--- src/rtl/ddr2_wr_arbiter.sv ---
// Round-robin DDR2 write scheduler: two packed requesters share one command/data port.
// Each grant issues one command and then passes exactly BURST_LEN beats straight through.
module ddr2_wr_arbiter #(
  parameter int DW        = 64,
  parameter int AW        = 24,
  parameter int BURST_LEN = 4
) (
  input  logic          clk,
  input  logic          reset,
  input  logic          addr_load,
  input  logic          req0_avail,
  input  logic [DW-1:0] req0_data,
  input  logic          req0_valid,
  output logic          req0_ready,
  input  logic [AW-1:0] req0_base,
  input  logic [AW-1:0] req0_end,
  input  logic          req1_avail,
  input  logic [DW-1:0] req1_data,
  input  logic          req1_valid,
  output logic          req1_ready,
  input  logic [AW-1:0] req1_base,
  input  logic [AW-1:0] req1_end,
  output logic          cmd_en,
  output logic [AW-1:0] cmd_addr,
  input  logic          cmd_rdy,
  output logic [DW-1:0] wr_data,
  output logic          wr_data_en,
  input  logic          wr_data_rdy,
  output logic [1:0]    grant,
  output logic          busy,
  output logic [1:0]    fsm_state
);

  // Handshake: a beat moves on every DATA cycle where the granted requester's
  // valid and wr_data_rdy are both high; the command moves when cmd_en & cmd_rdy.
  localparam int CW = (BURST_LEN > 1) ? $clog2(BURST_LEN) : 1;
  localparam logic [CW-1:0] LAST_BEAT = CW'(BURST_LEN - 1);
  localparam logic [AW-1:0] STEP      = AW'(BURST_LEN);

  typedef enum logic [1:0] {IDLE = 2'd0, CMD = 2'd1, DATA = 2'd2} state_t;

  state_t        state;
  logic [AW-1:0] ptr0;
  logic [AW-1:0] ptr1;
  logic [CW-1:0] beat_cnt;
  logic          last_grant;
  logic          load_pending;

  logic          in_data;
  logic          sel1;
  logic          beat;
  logic          load_now;
  logic          any_avail;
  logic          pick1;
  logic [AW-1:0] cur_ptr0;
  logic [AW-1:0] cur_ptr1;
  logic [AW-1:0] g_ptr;
  logic [AW-1:0] g_base;
  logic [AW-1:0] g_end;
  logic [AW-1:0] next_ptr;
  logic [AW-1:0] wrap_ptr;

  assign in_data    = (state == DATA);
  assign sel1       = grant[1];
  assign wr_data    = sel1 ? req1_data : req0_data;
  assign wr_data_en = in_data & (sel1 ? req1_valid : req0_valid);
  assign req0_ready = in_data & grant[0] & wr_data_rdy;
  assign req1_ready = in_data & grant[1] & wr_data_rdy;
  assign beat       = wr_data_en & wr_data_rdy;
  assign busy       = (state != IDLE);
  assign fsm_state  = state;

  // A pending reload must take effect before the grant picks its address.
  assign load_now  = addr_load | load_pending;
  assign cur_ptr0  = load_now ? req0_base : ptr0;
  assign cur_ptr1  = load_now ? req1_base : ptr1;
  assign any_avail = req0_avail | req1_avail;
  assign pick1     = (req0_avail & req1_avail) ? ~last_grant : req1_avail;

  assign g_ptr    = sel1 ? ptr1 : ptr0;
  assign g_base   = sel1 ? req1_base : req0_base;
  assign g_end    = sel1 ? req1_end : req0_end;
  assign next_ptr = g_ptr + STEP;
  assign wrap_ptr = (next_ptr >= g_end) ? g_base : next_ptr;

  always_ff @(posedge clk) begin
    if (!reset) begin
      state        <= IDLE;
      cmd_en       <= 1'b0;
      cmd_addr     <= '0;
      grant        <= 2'b00;
      ptr0         <= req0_base;
      ptr1         <= req1_base;
      beat_cnt     <= '0;
      last_grant   <= 1'b1;
      load_pending <= 1'b0;
    end else begin
      case (state)
        IDLE: begin
          if (load_now) begin
            ptr0         <= req0_base;
            ptr1         <= req1_base;
            load_pending <= 1'b0;
          end
          if (any_avail) begin
            grant    <= pick1 ? 2'b10 : 2'b01;
            cmd_addr <= pick1 ? cur_ptr1 : cur_ptr0;
            cmd_en   <= 1'b1;
            state    <= CMD;
          end
        end
        CMD: begin
          if (addr_load) load_pending <= 1'b1;
          if (cmd_rdy) begin
            cmd_en   <= 1'b0;
            beat_cnt <= '0;
            state    <= DATA;
          end
        end
        DATA: begin
          if (addr_load) load_pending <= 1'b1;
          if (beat) begin
            if (beat_cnt == LAST_BEAT) begin
              if (sel1) ptr1 <= wrap_ptr;
              else      ptr0 <= wrap_ptr;
              last_grant <= sel1;
              grant      <= 2'b00;
              state      <= IDLE;
            end else begin
              beat_cnt <= beat_cnt + 1'b1;
            end
          end
        end
        default: state <= IDLE;
      endcase
    end
  end

endmodule

--- config.mk ---
export PLATFORM = asap7
export DESIGN_NAME = ddr2_wr_arbiter
export DESIGN_NICKNAME = d
export VERILOG_FILES = /design/src/rtl/ddr2_wr_arbiter.sv
export SDC_FILE = /design/constraint.sdc
export NUM_CORES = 1
export LEC_CHECK = 0
export BUFFER_PORTS_ARGS = -buffer_cell BUFx2_ASAP7_75t_R
export CORE_AREA = 2 2 16 18.9
export CORNER = BC
export DETAILED_ROUTE_END_ITERATION = 10
export DIE_AREA = 0 0 18 20.9
export GPL_ROUTABILITY_DRIVEN = 0
export GPL_TIMING_DRIVEN = 0
export HOLD_SLACK_MARGIN = 12.0
export PLACE_DENSITY = 0.85
export SLEW_MARGIN = 20
export SYNTH_ARGS = -nofsm -noshare
export SYNTH_HDL_FRONTEND = slang
export SYNTH_SLANG_ARGS = --single-unit
--- constraint.sdc ---
# times in ps, capacitances in fF
create_clock -name clk -period 560 [get_ports clk]
set_input_delay 140 -clock clk [delete_from_list [all_inputs] [get_ports clk]]
set_output_delay 140 -clock clk [all_outputs]
set_load 0.5 [all_outputs]
# Word-level counts from Yosys, hierarchy flattened
# Index checks and enable logic that the tools add are counted.
[classes]
muxes = 38
eq_ne = 15
order_cmp = 1
shifts = 0
addsub = 2
reduce_logical = 16
bitwise = 10
mul = 0
div = 0
[op_table]
columns = ["operator", "n"]
rows = [
  ["2-to-1 mux 24 bit", 15],
  ["case mux 24 bit (2 select lines)", 2],
  ["2-to-1 mux 64 bit", 1],
  ["adder 24 x 3 -> 24 bit, second input constant", 1],
  [">= comparator 24 bit", 1],
  ["AND reduction 4 bit", 5],
  ["2-to-1 mux 2 bit", 9],
  ["nonzero test 2 bit", 5],
  ["AND reduction 3 bit", 3],
  ["inequality test 2 bit, second input constant", 4],
  ["case mux 2 bit (2 select lines)", 2],
  ["bitwise AND 1 bit", 7],
  ["2-to-1 mux 1 bit", 6],
  ["inequality test 2 x 1 -> 1 bit, second input constant", 3],
  ["inequality test 3 x 2 -> 1 bit, second input constant", 2],
  ["inequality test 3 bit, second input constant", 2],
  ["case mux 2 bit (3 select lines)", 1],
  ["equality test 2 bit, second input constant", 2],
  ["case mux 1 bit (2 select lines)", 2],
  ["inequality test 3 x 1 -> 1 bit, second input constant", 1],
  ["adder 2 x 1 -> 2 bit, second input constant", 1],
  ["equality test 2 x 1 -> 1 bit, second input constant", 1],
  ["zero test 2 bit", 1],
  ["bitwise OR 1 bit", 2],
  ["3 further kinds", 3],
]
[totals]
wordCells = 91
romBits = 0
register_bits = 81
mem_bits_rw = 0
in_bits = 233
latch_bits = 0
out_inout_bits = 97
n_memories = 0

# Logic depth before layout (Yosys ltp)
# Gate-level depths: netlist (run 1).
[depth]
word_depth = 9
mapped_depth = 16
depth_no_buf = 12

# Least setup slack after synthesis (run 1)
# Ideal clock, no wire load.
[synth_path]
kind = "reg2out"
startpoint = "register grant[1]"
endpoint = "output wr_data[54]"
required_time_ps = 420.0
slack_ps = 159.9
t_arrival_ps = 260.1
path_stages_with_launch = 11
cell_sequence = "DFFHQNx1 BUFx6f BUFx2 BUFx2 BUFx2 BUFx2 BUFx2 BUFx2 BUFx2 AND2x2 AO21x1"
[synth_between]
elab_chain_len = 1
[synth_lines]
columns = ["item", "line_no", "rtl"]
rows = [
  ["start, declared", "29", "output logic [1:0] grant,"],
  ["start signal, assigned", "106", "grant <= pick1 ? 2'b10 : 2'b01;"],
  ["2-to-1 mux 64 bit", "65", "assign wr_data = sel1 ? req1_data : req0_data;"],
  ["end, declared", "26", "output logic [DW-1:0] wr_data,"],
]
# No other way between the ends.

# Final worst setup path (run 1)
[layout_path]
startpoint = "register grant[1]"
endpoint = "output wr_data[59]"
# Same word-level chain as after synthesis.

==> summary.md, run 1 <==
| Metric | Value |
|---|---|
| Top delay family on crit path | `buffers and inverters` |
| Wire length on M2 | `1.32 mm` |
| Post-Synthesis Cell Area | `126 sq um` |
| Area post-placement | `154 sq um` |
| Post-CTS Hold Buffers | `0` |
| M4 WL | `852 microns` |
| Clock power frac | `17.0%` |
| Die width | `18 microns` |
| Worst-case reg-to-reg path depth | `15` |
| Final hold viol count | `0` |
| M3 wire length | `2.02 mm` |
| Commonest non-fill, non-tap cell in the layout | `BUFx2` |
| Switching pwr | `472 uW` |
| Antenna cell count | `0` |
| Max cap viols | `0` |
| WL/cell | `2.79 microns` |
| Vias | `13.0k` |
| Crit. End Element | `output port` |
| Beginning of the critical path | `grant[1]$_SDFFE_PN0P_` |
| Area growth syn-to-layout | `23.9%` |
| Wire length of the first global-routing pass | `6.59 mm` |
| Share of post-route cells with drive strength above 1 | `53.1%` |
| Vias/cell | `7.84` |
| Hold crit path type | `flop to flop` |
| Maximum buffer depth of the clock tree | `2` |
| Number of port buffers | `328` |
| Fmax | `1.85 GHz` |
| Clock transition at path regs | `22 ps` |
| Core area | `233 sq um` |
| Syn Area/Cell | `0.106 sq um` |
| Gate power share | `55.5%` |
| CP most frequent cell | `BUFx2` |
| CP arrival | `401 ps` |
| Core Util, Final | `67.0%` |
| Pwr Density | `7870 mW/mm^2` |
| Die H | `20.9 microns` |
| Critical Path End | `wr_data[59]` |
| Hold depth | `1` |
| Total iterations of the first detailed-routing run | `4` |
| CP startpoint kind | `flop` |
| PostCTS Resize Cnt | `0` |
| Reg2reg end | `ptr0[7]$_DFFE_PP_` |
| Pint | `758 uW` |
| CTS tree | `built` |
| Total GRT Usage | `14.1%` |
| HPWL Detailed | `3.78 mm` |
| Final wirelength | `4.62 mm` |
| Register area share after synthesis | `18.7%` |
| Drt initial violations | `324` |
| # IOs | `330` |
| Critical path class | `flop to output port` |
| Largest net degree at the start of global routing | `16` |
| LEAKAGE | `0.0987 uW` |
| Share of the synthesized area in the top cell type | `18.7%` |
| Switching share of power | `38.4%` |
| Final min period | `541 ps` |
| Critical Path Max Stage Delay | `47 ps` |
| Starting density of the core | `54.1%` |
| Yosys reg bits | `81` |
| CP Max Fanout | `10` |
| Fin crit share | `96.7%` |
| Postcts setup bufs | `0` |
| Ranking of synthesized cells by area | `DFFHQNx1 19%, AO21x1 13%, AND2x2 9.3%, OA211x2 8.6%, OA21x2 7.4%` |
| Finish-stage setup viols | `0` |
| RSZ-0062 raised after global routing | `false` |
| Setup_tns | `0 ps` |
| Buf+Inv Stages, Crit Path | `9` |
| Run status | `completed` |
| RR Startpoint | `grant[1]$_SDFFE_PN0P_` |
| Total global routing overflow | `0` |
| Clk_skew | `5.84 ps` |
| Max-slew violations | `0` |
| Syn Nets | `1420` |
| Num CTS Buffers | `9` |
| Final nets | `1759` |
| Vias in the first global route | `11.6k` |
| CTS sink cnt | `81` |
| CP Cell Sequence | `BUFx6f -> BUFx2 -> BUFx2 -> BUFx2 -> BUFx2 -> BUFx2 -> BUFx2 -> BUFx2 -> AND2x2 -> AO21x1 -> BUFx2` |
| Root Buffer | `BUFx4` |
| Sequential Power Share | `27.5%` |
| Leading cell types in the layout, fill and taps excluded | `408 x BUFx2, 186 x AO21x1, 150 x INVx1` |
| VDD IR max | `3120 uV` |
| Row count | `62` |
| Library cells used by synthesis | `41` |
| Yosys warns | `1` |
| Insertion delay to the later sink of the worst-skew pair | `53 ps` |
| Post-route cell area | `156 sq um` |
| Die Area | `376 sq um` |
| Req. time, crit path | `420 ps` |
| Cells after Synth | `1187` |
| Worst path slowest cell | `DFFHQNx1` |
| Final ANT Viol Nets | `0` |
| Slew HR | `74.0%` |
| H-tree levels | `3` |
| DRC viols | `0` |
| Leading area contributor after synthesis | `DFFHQNx1` |
| Flop2flop setup slack | `122 ps` |
| Slew @ Worst Pin | `83.2 ps` |
| CP Depth | `11` |
## worst min-delay path by stage
| stage | start | endpoint |
|---|---|---|
| 2_1_floorplan | fsm_state[1]$_SDFFE_PN0P_ | fsm_state[0]$_SDFFE_PN0P_ |
| 3_3_place_gp | fsm_state[1]$_SDFFE_PN0P_ | fsm_state[0]$_SDFFE_PN0P_ |
| 3_5_place_dp | fsm_state[1]$_SDFFE_PN0P_ | fsm_state[0]$_SDFFE_PN0P_ |
| 4_1_cts | fsm_state[1]$_SDFFE_PN0P_ | fsm_state[0]$_SDFFE_PN0P_ |
| 5_1_grt | fsm_state[1]$_SDFFE_PN0P_ | fsm_state[0]$_SDFFE_PN0P_ |
| 6_report | fsm_state[1]$_SDFFE_PN0P_ | fsm_state[0]$_SDFFE_PN0P_ |
## synth_stat cells (all sizes together)
| library cell | number |
|---|---|
| AND2 | 134 |
| DFFHQN | 81 |
| XNOR2 | 13 |
| AO22 | 3 |
| NOR3 | 4 |
| MAJ | 2 |
| AND5 | 3 |
| AOI22 | 27 |
| AOI221 | 10 |
| AO211 | 1 |
| OA31 | 1 |
| NOR2 | 58 |
| BUF | 92 |
| AO21 | 186 |
| AND3 | 23 |
| OR5 | 2 |
| OR2 | 17 |
| AO221 | 2 |
| OR3 | 20 |
| OA22 | 14 |
| NAND3 | 3 |
| OAI22 | 1 |
| OA222 | 1 |
| AOI21 | 44 |
| OA21 | 92 |
| AOI211 | 2 |
| INV | 150 |
| AO32 | 3 |
| AND4 | 4 |
| XOR2 | 9 |
| OA211 | 93 |
| OAI21 | 23 |
| OR4 | 6 |
| NAND2 | 63 |
## through the flow
stage                     std cells  hold WS, ps  power, uW  setup slack, ps
final                          1655         47.3       1230             18.7
after global routing           1655         47.8       1260             10.7
after floorplan                1187         43.4        868              160
after CTS                      1655         46.7       1220             26.5
after global placement         1639         45.8       1010             84.0
after detailed placement       1639         46.4       1020             83.5
## kinds of logic (layout without fill, tap and decap cells)
logic type | after synthesis | after routing | share of synthesized area, %
compound gates | 503 | 503 | 43.2
simple gates | 337 | 337 | 24.0
buf+inv | 242 | 586 | 11.0
flops | 81 | 81 | 18.7
xor+xnor | 22 | 22 | 2.82
fa+ha+maj | 2 | 2 | 0.208
## flip-flops by register name (all words and copies together) (netlist names)
signal        flops
cmd_en            1
fsm_state         2
last_grant        1
grant             2
cmd_addr         24
load_pending      1
ptr0             24
ptr1             24
beat_cnt          2
## area by class of cell
cell class	count	area, sq um
timing repair buffer	328	23.9
clock inverter	4	0.408
buffer	92	7.35
fill	1308	76.9
inverter	150	6.56
sequential	81	23.6
multi-input combinational	864	88.6
tap	124	3.62
clock buffer	12	2.23
## layer usage
layer / track usage [%] / share of wire [%] / up-vias
M5: 6.92 / 9.1 / 6
M2: 27.0 / 29 / 6446
M1: - / - / 4762
M7: 0 / 0 / -
M6: 0 / 0.022 / 0
M3: 27.1 / 44 / 1393
M4: 8.22 / 18 / 366
## power groups by stage
stage	Combinational (uW)	Sequential, uW	Clock [uW]
global placement	668	343	0
global route	705	339	212
detailed placement	673	344	0
finish	683	338	209
floorplan	533	335	0
CTS	676	336	206
Power figures use the tool's default switching activity.
==> inputs of run 2 (changes only) <==
CAP_MARGIN = 30   (was default)
PLACE_DENSITY = 0.82   (was 0.85)
==> run 2 against run 1 <==
Core utilization shrank 0.13 points. Highest routed layer is now M7. Critical path depth is the same. Combinational power barely moved. Total power fell by 1.9%. Critical path type unchanged. Register-to-register slack gained 8 ps. Global-route usage down 0.22 points. Flip-flop and latch count unchanged. Worst setup slack better by 5.9 ps. Maximum frequency up 1.1%. Wire length down 1.6%. Die area unchanged. Clock skew shrank 1.3 ps.
==> summary.md, run 2 (same netlist as run 1, synthesis figures left out) <==
| Metric | Value |
|---|---|
| Core area | `233 sq um (unchanged)` |
| Share of post-route cells with drive strength above 1 | `53.1% (unchanged)` |
| Final nets | `1759 (unchanged)` |
| Num CTS Buffers | `9 (unchanged)` |
| CP Cell Sequence | `BUFx6f -> BUFx2 -> BUFx2 -> BUFx2 -> BUFx2 -> BUFx2 -> BUFx2 -> BUFx2 -> AND2x2 -> AO21x1 -> BUFx2 (unchanged)` |
| Final min period | `535 ps (was 541 ps)` |
| CTS tree | `built (unchanged)` |
| Buf+Inv Stages, Crit Path | `9 (unchanged)` |
| Total global routing overflow | `0 (unchanged)` |
| Final hold viol count | `0 (unchanged)` |
| RSZ-0062 raised after global routing | `false (unchanged)` |
| Setup_tns | `0 ps (unchanged)` |
| Pwr Density | `7740 mW/mm^2 (was 7870 mW/mm^2)` |
| Row count | `62 (unchanged)` |
| Root Buffer | `BUFx4 (unchanged)` |
| Finish-stage setup viols | `0 (unchanged)` |
| Maximum buffer depth of the clock tree | `2 (unchanged)` |
| Post-CTS Hold Buffers | `0 (unchanged)` |
| Number of port buffers | `328 (unchanged)` |
| Slew HR | `73.0% (was 74.0%)` |
| Antenna cell count | `0 (unchanged)` |
| Die Area | `376 sq um (unchanged)` |
| Layout fillers | `1348 (was 1308)` |
| Insertion delay to the later sink of the worst-skew pair | `50 ps (was 53 ps)` |
| CP startpoint kind | `flop (unchanged)` |
| Drt initial violations | `269 (was 324)` |
| Req. time, crit path | `420 ps (about the same)` |
| DRC viols | `0 (unchanged)` |
| Total iterations of the first detailed-routing run | `4 (unchanged)` |
| Final wirelength | `4.54 mm (was 4.62 mm)` |
| Worst path slowest cell | `DFFHQNx1 (unchanged)` |
| Die width | `18 microns (unchanged)` |
| Vias in the first global route | `11.5k (was 11.6k)` |
| Final ANT Viol Nets | `0 (unchanged)` |
| Die H | `20.9 microns (unchanged)` |
| Run status | `completed (unchanged)` |
| Max-slew violations | `0 (unchanged)` |
| Top delay family on crit path | `buffers and inverters (unchanged)` |
| VDD IR max | `2510 uV (was 3120 uV)` |
| Crit. End Element | `output port (unchanged)` |
| Vias/cell | `7.69 (was 7.84)` |
| Clk_skew | `4.49 ps (was 5.84 ps)` |
| LEAKAGE | `0.0983 uW (was 0.0987 uW)` |
| Leading cell types in the layout, fill and taps excluded | `409 x BUFx2, 186 x AO21x1, 150 x INVx1 (was 408 x BUFx2, 186 x AO21x1, 150 x INVx1)` |
| Critical path class | `flop to output port (unchanged)` |
| CP Max Fanout | `10 (unchanged)` |
| Core Util, Final | `66.9% (was 67.0%)` |
| Biggest registers after layout | `cmd_addr x24, ptr0 x24, ptr1 x24 (unchanged)` |
| CP arrival | `395 ps (was 401 ps)` |
| # IOs | `330 (unchanged)` |
| WL/cell | `2.74 microns (was 2.79 microns)` |
| Slew @ Worst Pin | `86.5 ps (was 83.2 ps)` |
| H-tree levels | `3 (unchanged)` |
| Max cap viols | `0 (unchanged)` |
| Clock transition at path regs | `19 ps (was 22 ps)` |
| CP most frequent cell | `BUFx2 (unchanged)` |
| HPWL Detailed | `3.76 mm (was 3.78 mm)` |
| PostCTS Resize Cnt | `0 (unchanged)` |
| Total GRT Usage | `13.9% (was 14.1%)` |
| Postcts setup bufs | `0 (unchanged)` |
| Vias | `12.7k (was 13.0k)` |
| Hold crit path type | `flop to flop (unchanged)` |
| CTS sink cnt | `81 (unchanged)` |
| Starting density of the core | `54.1% (unchanged)` |
| Wire length of the first global-routing pass | `6.48 mm (was 6.59 mm)` |
| Area growth syn-to-layout | `23.7% (was 23.9%)` |
| Commonest non-fill, non-tap cell in the layout | `BUFx2 (unchanged)` |
| Critical Path Max Stage Delay | `48 ps (was 47 ps)` |
| Largest net degree at the start of global routing | `14 (was 16)` |
| Final Power | `1210 uW (was 1230 uW)` |
| Fin crit share | `95.6% (was 96.7%)` |
| Fmax | `1.87 GHz (was 1.85 GHz)` |
run 2: cell types whose count changed in the layout (fill, tap and decap cells not counted), sizes merged:
cell / delta
BUF: +3
INV: -3
run 2: final timing paths:
check / cells after the start / slack (ps) / endpoint / start
setup / recovery: 11 / 25 / wr_data[56] / grant[1]$_SDFFE_PN0P_
setup reg to reg: 15 / 129 / ptr0[21]$_DFFE_PP_ / grant[1]$_SDFFE_PN0P_
hold / removal: 2 / 47 / beat_cnt[1]$_SDFFE_PN0P_ / beat_cnt[1]$_SDFFE_PN0P_
hold reg to reg: 2 / 47 / beat_cnt[1]$_SDFFE_PN0P_ / beat_cnt[1]$_SDFFE_PN0P_
run 2: area by class of cell:
| class | instances | area [sq um] | share of cell area [%] |
|---|---|---|---|
| clock buffers | 15 | 2.25 | 1.44 |
| repair buffers | 328 | 23.9 | 15.3 |
| flip-flops and latches | 81 | 23.6 | 15.1 |
| plain buffers | 92 | 7.35 | 4.71 |
| clock inverters | 1 | 0.102 | 0.0654 |
| well taps | 124 | 3.62 | 2.32 |
| multi-input cells | 864 | 88.6 | 56.8 |
| inverters | 150 | 6.56 | 4.20 |
run 2: stage by stage:
| step | hold WS [ps] | worst slack [ps] | cell area [sq um] | std cells |
|---|---|---|---|---|
| 2_1_floorplan | 43.4 | 160 | 126 | 1187 |
| 3_3_place_gp | 45.9 | 89.7 | 154 | 1639 |
| 3_5_place_dp | 47.3 | 87.3 | 154 | 1639 |
| 4_1_cts | 47.4 | 32.4 | 156 | 1655 |
| 5_1_grt | 49.8 | 16.5 | 156 | 1655 |
| 6_report | 47.5 | 24.6 | 156 | 1655 |
run 2: power breakdown:
| group | switching (uW) | internal [uW] |
|---|---|---|
| clock | 81.0 | 106 |
| sequential | 54.0 | 285 |
| combinational | 323 | 358 |
| total | 458 | 749 |
run 2: tightest hold or removal path, stage by stage, from the launching register on:
cell and delay [ps]:
DFFHQNx1 42, OAI21x1 7, AND3x1 12
run 2: layer usage:
metal / up-vias / track usage [%] / wire length [microns]
M2: 6392 / 25.9 / 1280
M7: - / 0.241 / 7
M6: 4 / 0 / 3
M3: 1280 / 26.9 / 2000
M1: 4762 / - / -
M4: 285 / 9.03 / 878
M5: 12 / 6.13 / 368
==> inputs of run 3 (changes only) <==
CELL_PAD_IN_SITES_DETAIL_PLACEMENT = 1   (was default)
CELL_PAD_IN_SITES_GLOBAL_PLACEMENT = 2   (was default)
CORE_AREA = 2 2 20 23.8   (was 2 2 16 18.9)
DIE_AREA = 0 0 22 25.8   (was 0 0 18 20.9)
PLACE_DENSITY = 0.84   (was 0.82)
REMOVE_ABC_BUFFERS = 1   (was default)
SETUP_SLACK_MARGIN = 30.0   (was default)
==> run 3 against run 2 <==
Maximum frequency up 1.5%. Via count is 3.8% lower. Worst setup slack gained 8.1 ps. Clock skew rose by 1.4 ps. Critical path depth grew 6. Wire length is 2.5% higher. Sequential share of layout area is 0.088 points lower. Count of clock-buffer cells in the layout down 5. Critical endpoint is now ptr0[8]$_DFFE_PP_.
==> summary.md, run 3 (same netlist as run 1, synthesis figures left out) <==
| Metric | Value |
|---|---|
| Slew @ Worst Pin | `215 ps (was 86.5 ps)` |
| Row count | `80 (was 62)` |
| Vias in the first global route | `11.5k (about the same)` |
| M4 WL | `465 microns (was 878 microns)` |
| VDD IR max | `1650 uV (was 2510 uV)` |
| Total iterations of the first detailed-routing run | `4 (unchanged)` |
| Register Area | `23.6 sq um (about the same)` |
| LEAKAGE | `0.101 uW (was 0.0983 uW)` |
| Area post-placement | `152 sq um (was 154 sq um)` |
| CP startpoint kind | `flop (unchanged)` |
| CP arrival | `563 ps (was 395 ps)` |
| Core Util, Final | `40.6% (was 66.9%)` |
| HPWL Detailed | `3.46 mm (was 3.76 mm)` |
| Finish-stage setup viols | `0 (unchanged)` |
| Wire length on M2 | `1.67 mm (was 1.28 mm)` |
| Final min period | `527 ps (was 535 ps)` |
| Num CTS Buffers | `9 (unchanged)` |
| Slew HR | `32.8% (was 73.0%)` |
| Req. time, crit path | `595 ps (was 420 ps)` |
| Crit. End Element | `flop (was output port)` |
| Largest net degree at the start of global routing | `59 (was 14)` |
| Critical Path Max Stage Delay | `54 ps (was 48 ps)` |
| Leading cell types in the layout, fill and taps excluded | `329 x BUFx2, 185 x AO21x1, 148 x INVx1 (was 409 x BUFx2, 186 x AO21x1, 150 x INVx1)` |
| CP Max Fanout | `47 (was 10)` |
| H-tree levels | `3 (unchanged)` |
| Biggest registers after layout | `cmd_addr x24, ptr0 x24, ptr1 x24 (unchanged)` |
| Share of post-route cells with drive strength above 1 | `51.7% (was 53.1%)` |
| Final nets | `1703 (was 1759)` |
| Pwr Density | `7760 mW/mm^2 (was 7740 mW/mm^2)` |
| Die H | `25.8 microns (was 20.9 microns)` |
| Total GRT Usage | `9.40% (was 13.9%)` |
| Hold crit path type | `flop to flop (unchanged)` |
| Post-route cell area | `157 sq um (was 156 sq um)` |
| Commonest non-fill, non-tap cell in the layout | `BUFx2 (unchanged)` |
| Vias | `12.3k (was 12.7k)` |
| Fin crit share | `94.2% (was 95.6%)` |
| Number of port buffers | `329 (was 328)` |
| DRC viols | `0 (unchanged)` |
| Clk_skew | `5.93 ps (was 4.49 ps)` |
| Area of the multi-input gates | `89.3 sq um (was 88.6 sq um)` |
| Run status | `completed (unchanged)` |
| M3 wire length | `2.09 mm (was 2.00 mm)` |
| RSZ-0062 raised after global routing | `false (unchanged)` |
| CTS tree | `built (unchanged)` |
| CTS sink cnt | `81 (unchanged)` |
| Drt initial violations | `223 (was 269)` |
| Core area | `387 sq um (was 233 sq um)` |
| Starting density of the core | `32.6% (was 54.1%)` |
| Clock transition at path regs | `22 ps (was 19 ps)` |
| Final ANT Viol Nets | `0 (unchanged)` |
| Worst path slowest cell | `DFFHQNx3 (was DFFHQNx1)` |
| Die Area | `568 sq um (was 376 sq um)` |
| Die width | `22 microns (was 18 microns)` |
| Antenna cell count | `0 (unchanged)` |
| Final Power | `1220 uW (was 1210 uW)` |
| Max cap viols | `0 (unchanged)` |
| Total global routing overflow | `0 (unchanged)` |
| Root Buffer | `BUFx8 (was BUFx4)` |
| Max-slew violations | `0 (unchanged)` |
| Area growth syn-to-layout | `24.6% (was 23.7%)` |
| CP Cell Sequence | `BUFx16f -> BUFx16f -> INVx13 -> BUFx16f -> OA21x2 -> OR5x2 -> BUFx6f -> OR3x1 -> AND3x1 -> OA222x2 -> AO32x1 -> OA211x2 -> AO22x2 -> BUFx6f -> NAND2x1 -> OA211x2 -> OA21x2 (was BUFx6f -> BUFx2 -> BUFx2 -> BUFx2 -> BUFx2 -> BUFx2 -> BUFx2 -> BUFx2 -> AND2x2 -> AO21x1 -> BUFx2)` |
| WL/cell | `2.85 microns (was 2.74 microns)` |
| Critical path class | `flop to flop (was flop to output port)` |
| Flop2flop setup slack | `33 ps (was 129 ps)` |
| Wire length of the first global-routing pass | `6.73 mm (was 6.48 mm)` |
| Insertion delay to the later sink of the worst-skew pair | `46 ps (was 50 ps)` |
| Layout fillers | `2723 (was 1348)` |
| Maximum buffer depth of the clock tree | `2 (unchanged)` |
| CP most frequent cell | `BUFx16f (was BUFx2)` |
| # IOs | `330 (unchanged)` |
| Vias/cell | `7.50 (was 7.69)` |
| Final hold viol count | `0 (unchanged)` |
| Fmax | `1.90 GHz (was 1.87 GHz)` |
| Final wirelength | `4.66 mm (was 4.54 mm)` |
-- run 3: changes by cell type in the layout (fill, tap and decap cells not counted), moves of 2 or more --
| cell | change |
|---|---|
| INVx3 | +2 |
| BUFx4 | -9 |
| BUFx8 | +10 |
| BUFx4f | -3 |
| BUFx12 | -2 |
| INVx1 | -2 |
| BUFx2 | -80 |
| AO22x2 | +3 |
| BUFx3 | +5 |
| BUFx6f | +3 |
| BUFx16f | +12 |
-- run 3: final timing paths --
path                                                 from                         to  cells past startpoint
worst min register to register  fsm_state[1]$_SDFFE_PN0P_  fsm_state[0]$_SDFFE_PN0P_                      1
worst max-delay path                grant[1]$_SDFFE_PN0P_          ptr0[8]$_DFFE_PP_                     17
worst max register to register      grant[1]$_SDFFE_PN0P_          ptr0[8]$_DFFE_PP_                     17
worst min-delay path            fsm_state[1]$_SDFFE_PN0P_  fsm_state[0]$_SDFFE_PN0P_                      1
-- run 3: layout make-up --
cell class	count	area share, %
clock inverters	6	0.520
clock buffers	10	1.15
flip-flops and latches	81	15.0
well taps	160	2.97
multi-input cells	868	56.8
inverters	150	4.30
repair buffers	360	19.2
-- run 3: timing repair --
item                       in CTS  in global routing
setup buffers                   8                  7
cloned                          3                  2
pin swaps                       3                  4
gates resized for setup         6                  9
hold buffers                    0                  0
setup endpoints to repair      48                 48
-- run 3: worst max-delay path, delay by kind of cell, from the launching register on --
kind	cells	cell delay [ps]
and+or+nand+nor	4	97
AOI/OAI and AO/OA	7	179
DFF	1	54
buffers and inverters	6	117
-- run 3: report_power, final --
part / internal (uW) / switching, uW
clock: 93.4 / 102
sequential: 286 / 52.5
combinational: 370 / 316
total: 749 / 471
-- run 3: routing by layer --
layer | vias to the layer above | track usage [%]
M7 | - | 0
M6 | 2 | 0.0536
M2 | 6577 | 19.4
M5 | 12 | 5.07
M4 | 276 | 3.57
M1 | 4661 | -
M3 | 728 | 18.1
-- run 3: through the flow --
step / std cells / hold WS, ps / TNS, ps / setup WS (ps)
2_1_floorplan: 1095 / 43.4 / -72490 / -732
3_3_place_gp: 1584 / 45.9 / -125707 / -1197
3_5_place_dp: 1599 / 46.5 / -4925 / -108
4_1_cts: 1626 / 47.1 / 0 / 44.6
5_1_grt: 1635 / 48.3 / 0 / 30.3
6_report: 1635 / 47.3 / 0 / 32.7
